==> config.mk <==
export PLATFORM = ihp-sg13g2
export DESIGN_NAME = mul_booth_r4
export DESIGN_NICKNAME = d
export VERILOG_FILES = /design/src/rtl/mul_pkg.sv /design/src/rtl/mul_booth_r4_enc.sv /design/src/rtl/mul_booth_r4.sv
export SDC_FILE = /design/constraint.sdc
export NUM_CORES = 1
export LEC_CHECK = 0
export ABC_AREA = 0
export BUFFER_PORTS_ARGS = -buffer_cell sg13g2_buf_1
export CORE_ASPECT_RATIO = 2
export CORE_MARGIN = 20
export CORE_UTILIZATION = 49
export DETAILED_ROUTE_END_ITERATION = 7
export GPL_TIMING_DRIVEN = 0
export PLACE_DENSITY = 0.8
export RECOVER_POWER = 100
export SETUP_SLACK_MARGIN = 0.2
export SYNTH_ARGS = -nofsm -noshare
export SYNTH_HDL_FRONTEND = slang
export SYNTH_SLANG_ARGS = --single-unit
==> constraint.sdc <==
create_clock -name clk -period 3.9 [get_ports clk]
set_input_delay 0.78 -clock clk [delete_from_list [all_inputs] [get_ports clk]]
set_output_delay 0.78 -clock clk [all_outputs]
set_load 0.1 [all_outputs]
==> src/rtl/mul_pkg.sv <==
// Shared types for the radix-4 Booth multiplier: FSM states, Booth digit
// encoding and the step-count helper.
package mul_pkg;

    typedef enum logic [1:0] {
        IDLE = 2'd0,
        RUN  = 2'd1,
        DONE = 2'd2
    } state_t;

    // Digit value is (neg ? -1 : +1) * (two ? 2 : one ? 1 : 0)
    typedef struct packed {
        logic neg;
        logic one;
        logic two;
    } booth_digit_t;

    function automatic int calc_iter(input int xlen);
        return (xlen + 2) / 2;
    endfunction

endpackage

==> src/rtl/mul_booth_r4_enc.sv <==
// Radix-4 Booth recoder: maps three overlapping multiplier bits to a digit
// in {-2,-1,0,+1,+2}.
module mul_booth_r4_enc
    import mul_pkg::*;
(
    input  logic [2:0]   bits_i,
    output booth_digit_t digit_o
);

    always_comb begin
        digit_o = '0;
        case (bits_i)
            3'b001, 3'b010: digit_o.one = 1'b1;
            3'b011:         digit_o.two = 1'b1;
            3'b100: begin
                digit_o.neg = 1'b1;
                digit_o.two = 1'b1;
            end
            3'b101, 3'b110: begin
                digit_o.neg = 1'b1;
                digit_o.one = 1'b1;
            end
            default: ;
        endcase
    end

endmodule

==> src/rtl/mul_booth_r4.sv <==
// Iterative radix-4 Booth multiplier covering MUL/MULH/MULHSU/MULHU.
// Optional MUL_BOOTH_ZERO_BYPASS_EN: zero operands finish one cycle after accept.
module mul_booth_r4
    import mul_pkg::*;
#(
    parameter int XLEN = 32
) (
    input  logic            clk,
    input  logic            reset,
    input  logic            in_valid,
    output logic            in_ready,
    input  logic [XLEN-1:0] a,
    input  logic [XLEN-1:0] b,
    input  logic            a_signed,
    input  logic            b_signed,
    input  logic            hi,
    input  logic            kill,
    output logic            out_valid,
    input  logic            out_ready,
    output logic [XLEN-1:0] result
);

    localparam int ITER  = calc_iter(XLEN);
    localparam int EW    = XLEN + 2;   // extended operand width
    localparam int AW    = XLEN + 4;   // upper partial product width
    localparam int BW    = XLEN + 3;   // Booth register {b_ext, 0}
    localparam int CNT_W = $clog2(ITER + 1);

    state_t            state_q;
    logic              out_valid_q;
    logic [XLEN-1:0]   result_q;
    logic [CNT_W-1:0]  cnt_q;
    logic [AW-1:0]     acc_q;
    logic [BW-1:0]     booth_q;
    logic [EW-1:0]     a_ext_q;
    logic              hi_q;

    booth_digit_t      digit;
    logic [AW-1:0]     mult_pos;
    logic [AW-1:0]     mult;
    logic [AW-1:0]     sum;
    logic [AW-1:0]     acc_d;
    logic [BW-1:0]     booth_d;
    logic [XLEN-1:0]   result_d;
    logic [EW-1:0]     a_ext_d;
    logic [EW-1:0]     b_ext_d;
    logic              accept;
    logic              zero_op;

    mul_booth_r4_enc u_enc (
        .bits_i  (booth_q[2:0]),
        .digit_o (digit)
    );

    assign in_ready  = (state_q == IDLE) || ((state_q == DONE) && out_ready);
    assign out_valid = out_valid_q;
    assign result    = result_q;
    assign accept    = in_valid && in_ready;

    assign a_ext_d = a_signed ? {{2{a[XLEN-1]}}, a} : {2'b00, a};
    assign b_ext_d = b_signed ? {{2{b[XLEN-1]}}, b} : {2'b00, b};

`ifdef MUL_BOOTH_ZERO_BYPASS_EN
    assign zero_op = (a == '0) || (b == '0);
`else
    assign zero_op = 1'b0;
`endif

    always_comb begin
        mult_pos = '0;
        if (digit.one) begin
            mult_pos = {{2{a_ext_q[EW-1]}}, a_ext_q};
        end else if (digit.two) begin
            mult_pos = {a_ext_q[EW-1], a_ext_q, 1'b0};
        end
        mult = digit.neg ? (~mult_pos + 1'b1) : mult_pos;
        sum  = acc_q + mult;
        {acc_d, booth_d} = $signed({sum, booth_q}) >>> 2;
        // After the last shift the product sits one bit above the bottom of {acc, booth}
        result_d = hi_q ? {acc_d[XLEN-3:0], booth_d[BW-1:BW-2]} : booth_d[XLEN:1];
    end

    always_ff @(posedge clk) begin
        if (reset) begin
            state_q     <= IDLE;
            out_valid_q <= 1'b0;
            result_q    <= '0;
            cnt_q       <= '0;
            acc_q       <= '0;
            booth_q     <= '0;
            a_ext_q     <= '0;
            hi_q        <= 1'b0;
        end else if (kill) begin
            state_q     <= IDLE;
            out_valid_q <= 1'b0;
        end else if (accept) begin
            state_q     <= RUN;
            out_valid_q <= 1'b0;
            acc_q       <= '0;
            a_ext_q     <= a_ext_d;
            hi_q        <= hi;
            if (zero_op) begin
                // A single all-zero step lands in DONE with a zero product
                cnt_q   <= CNT_W'(ITER - 1);
                booth_q <= '0;
            end else begin
                cnt_q   <= '0;
                booth_q <= {b_ext_d, 1'b0};
            end
        end else begin
            case (state_q)
                IDLE: ;
                RUN: begin
                    acc_q   <= acc_d;
                    booth_q <= booth_d;
                    cnt_q   <= cnt_q + 1'b1;
                    if (cnt_q == CNT_W'(ITER - 1)) begin
                        state_q     <= DONE;
                        out_valid_q <= 1'b1;
                        result_q    <= result_d;
                    end
                end
                DONE: begin
                    if (out_ready) begin
                        state_q     <= IDLE;
                        out_valid_q <= 1'b0;
                    end
                end
                default: begin
                    state_q     <= IDLE;
                    out_valid_q <= 1'b0;
                end
            endcase
        end
    end

endmodule

==> impl_results.md <==
* H-tree lvl count at 5
* Max stage delay on crit path at about 0.23 ns
* DRC Markers at 0
* Crit-path max FO at 8
* CP Launch Type: flip-flop
* Slew headroom at 0.824
* Final Hold Viols at 0
* Core area at between 30000 and 40000 um^2
* Leak at between 1000 and 1500 nW
* Sequential share of power at 0.394
* Highest clock rate at 237 MHz
* # rows at 74
* Yosys cell types at 34
* Failing checks: fanout limit, setup timing
* Metal2 wire length at 28600 um
* Dominant synthesized flop cell: dfrbpq_1
* Syn Inst Count at between 1000 and 1500
* Mean post-synth cell area at approximately 13 um^2
* Switching share of total power at 0.213
* Port Buffers at 103
* Die H at ~320 um
* First-pass GRT wire length at around 90000 um
* Skew final at between 0.01 and 0.015 ns
* Num tapcells at 0
* DR top layer: Metal5
* Top post-synthesis cells by count: 175 x nand2_1, 148 x nor2_1, 144 x a21oi_1
* Wire length on Metal4 at around 14000 um
* Initial DRT Pass Iterations at 5
* Area growth, synth to finish at 30.3%
* HPWL Detailed at 49000 um
* Num CTS Buffers at 49
* Fin area at between 20000 and 30000 um^2
* Number of synthesized register bits at 141
* WS Path Type: reg2reg
* Top cell type's share of synthesized area at 0.351
* GRT Overall Usage at 0.140
* Final Net Count at a little over 2000
* Sequential share of the synthesized area at 0.351
* Starting density of the core at 0.498
* Fill cell count at 2023
* Total global routing overflow at 0
* Worst Hold Class: reg2reg
* Routed WL at 62700 um
* Final setup margin at -0.325 ns
* Worst-Margin Slew at approximately 0.44 ns
* Clock root cell: buf_16
* Logic pwr share at 0.126
* Number of global-route vias before repair at roughly 12000
* Initial antenna violation count at 0
* Slowest cell on crit path: a221oi_1
* Crit end category: flip-flop
* Clock Path Buffers at 3
* Diodes inserted at 0
* Area post-placement at around 22000 um^2
* Cell Int Power at 4.09 mW
* Clock Pin Slew Worst Setup and Hold Paths at 0.02 ns
* DR vias/cell at between 6 and 7
* Clk pwr share at 0.480
* Largest net degree at the start of global routing at 17
* Final ANT Viol Nets at 0
* Setup TNS at -4.75 ns
* Net switching power at around 1.1 mW
* Vias at approximately 13000
* Max-fanout violation count at 1
* Fin crit period at 4.23 ns
* CTS tree: built
* Die footprint at 58800 um^2
* Count leader, synth: nand2_1
* RSZ-0062 raised after global routing: yes
* Synth Cell Area at between 15000 and 20000 um^2
* Clock Sinks at between 100 and 150
* Die span in x at ~180 um
* Clk Latency, worst-skew pair at roughly 0.30 ns
* Most frequent CP cell: buf_1
* Final setup vio count at 26
* Ratio of cells with drive above 1 in the final layout at 0.0736
* Gpl congestion at 0.580
* Synth area leaders: dfrbpq_1 35%, a21oi_1 6.6%, nand2_1 6.4%
* Critical Path AT at about 4.4 ns
* VDD IR max at between 5000 and 6000 uV
* Tcrit/Tclk final at 1.08
* Yosys top cell by area: dfrbpq_1
* Final Max Tran Viols at 0
* Ys Warns at 1
* Max-Cap Viols at 0
* Pwr dens at 202 nW/um^2
* Post-DR wirelength/cell at about 31 um
* I/O Pins at around 110
* Outcome: complete, but fails checks
* Critical Path RT at between 4 and 5 ns
* Iteration-0 DRC Markers at around 1400
* Metal3 Wirelength at between 15000 and 20000 um
==> sequential cells by signal, summed over array words and instances, names as in the netlist <==
signal	flops
a_ext_q	33
acc_q	33
booth_q	35
cnt_q	5
hi_q	1
result	32
state_q	2
==> layout make-up <==
| class | count | area, um^2 | share of cell area |
|---|---|---|---|
| multi-input combinational | 1160 | 11600 | 0.451 |
| sequential | 141 | 6910 | 0.269 |
| timing repair buffer | 304 | 2460 | 0.0958 |
| clock buffer | 49 | 2220 | 0.0866 |
| buffer | 151 | 1190 | 0.0463 |
| tie | 141 | 1020 | 0.0399 |
| inverter | 38 | 207 | 0.00806 |
| clock inverter | 13 | 70.8 | 0.00276 |
==> through the flow <==
stage               utilization  total power, mW  hold WS (ns)  worst slack [ns]  std cells
detailed placement        0.561             2.64         0.285             -1.22       1837
global placement          0.542             2.58         0.284            -0.583       1734
floorplan                     -             2.43         0.282             0.365       1631
CTS                       0.640             5.16         0.293           -0.0849       1962
finish                    0.648             5.20         0.296            -0.325       1997
global route              0.648             5.32         0.315            -0.558       1997
==> per-layer routing <==
| layer | global-route usage | vias up |
|---|---|---|
| Metal1 | - | 6160 |
| Metal2 | 0.369 | 6099 |
| Metal3 | 0.152 | 1195 |
| Metal4 | 0.0777 | 33 |
| Metal5 | 0 | - |
==> worst max-delay path, delay by kind of cell, from the launching register on <==
kind            cells  cell delay, ns
buf+inv            18            1.67
compound gates     11            1.22
simple gates        6            0.67
flops               1            0.19
mux                 1            0.19
xor+xnor            1            0.16
==> final timing paths <==
| path | startpoint | endpoint | slack [ns] | depth (start not counted) |
|---|---|---|---|---|
| min | result[28]$_SDFFE_PP0P_ | result[28]$_SDFFE_PP0P_ | 0.30 | 2 |
| max | booth_q[0]$_SDFFE_PP0P_ | result[31]$_SDFFE_PP0P_ | -0.33 | 37 |
| min reg2reg | result[28]$_SDFFE_PP0P_ | result[28]$_SDFFE_PP0P_ | 0.30 | 2 |
| max reg2reg | booth_q[0]$_SDFFE_PP0P_ | result[31]$_SDFFE_PP0P_ | -0.33 | 37 |
==> layout by cell type, fill, tap and decap left out, types with 56 or more instances in the layout <==
| master | count |
|---|---|
| buf_1 | 398 |
| nand3_1 | 56 |
| nor2_1 | 141 |
| xnor2_1 | 65 |
| tiehi | 141 |
| o21ai_1 | 120 |
| dfrbpq_1 | 140 |
| a21oi_1 | 131 |
| nor3_1 | 64 |
| a221oi_1 | 56 |
| nand2_1 | 168 |
==> cells by family after synthesis <==
kind of cell           after synthesis  share of synthesized area
multiplexers                        27                     0.0249
AND/OR/NAND/NOR                    656                      0.286
other                                1                   0.000368
buffers and inverters              189                     0.0702
flip-flops                         141                      0.351
XOR/XNOR                            85                     0.0626
AO/OA/AOI/OAI                      392                      0.206
==> power groups by stage <==
stage	logic, mW	clock network [mW]	registers (mW)
after global placement	0.522	0	2.06
after global routing	0.705	2.57	2.05
final	0.656	2.49	2.05
after CTS	0.624	2.49	2.05
after floorplan	0.386	0	2.05
after detailed placement	0.577	0	2.06
==> what timing repair did <==
item | in CTS | in global routing
setup buffers | 63 | 34
pin swaps | 56 | 31
endpoints found under the setup margin | 37 | 29
hold buffers | 0 | 0
gates resized for setup | 65 | 25
cloned | 0 | 0
Power figures use the tool's default switching activity.
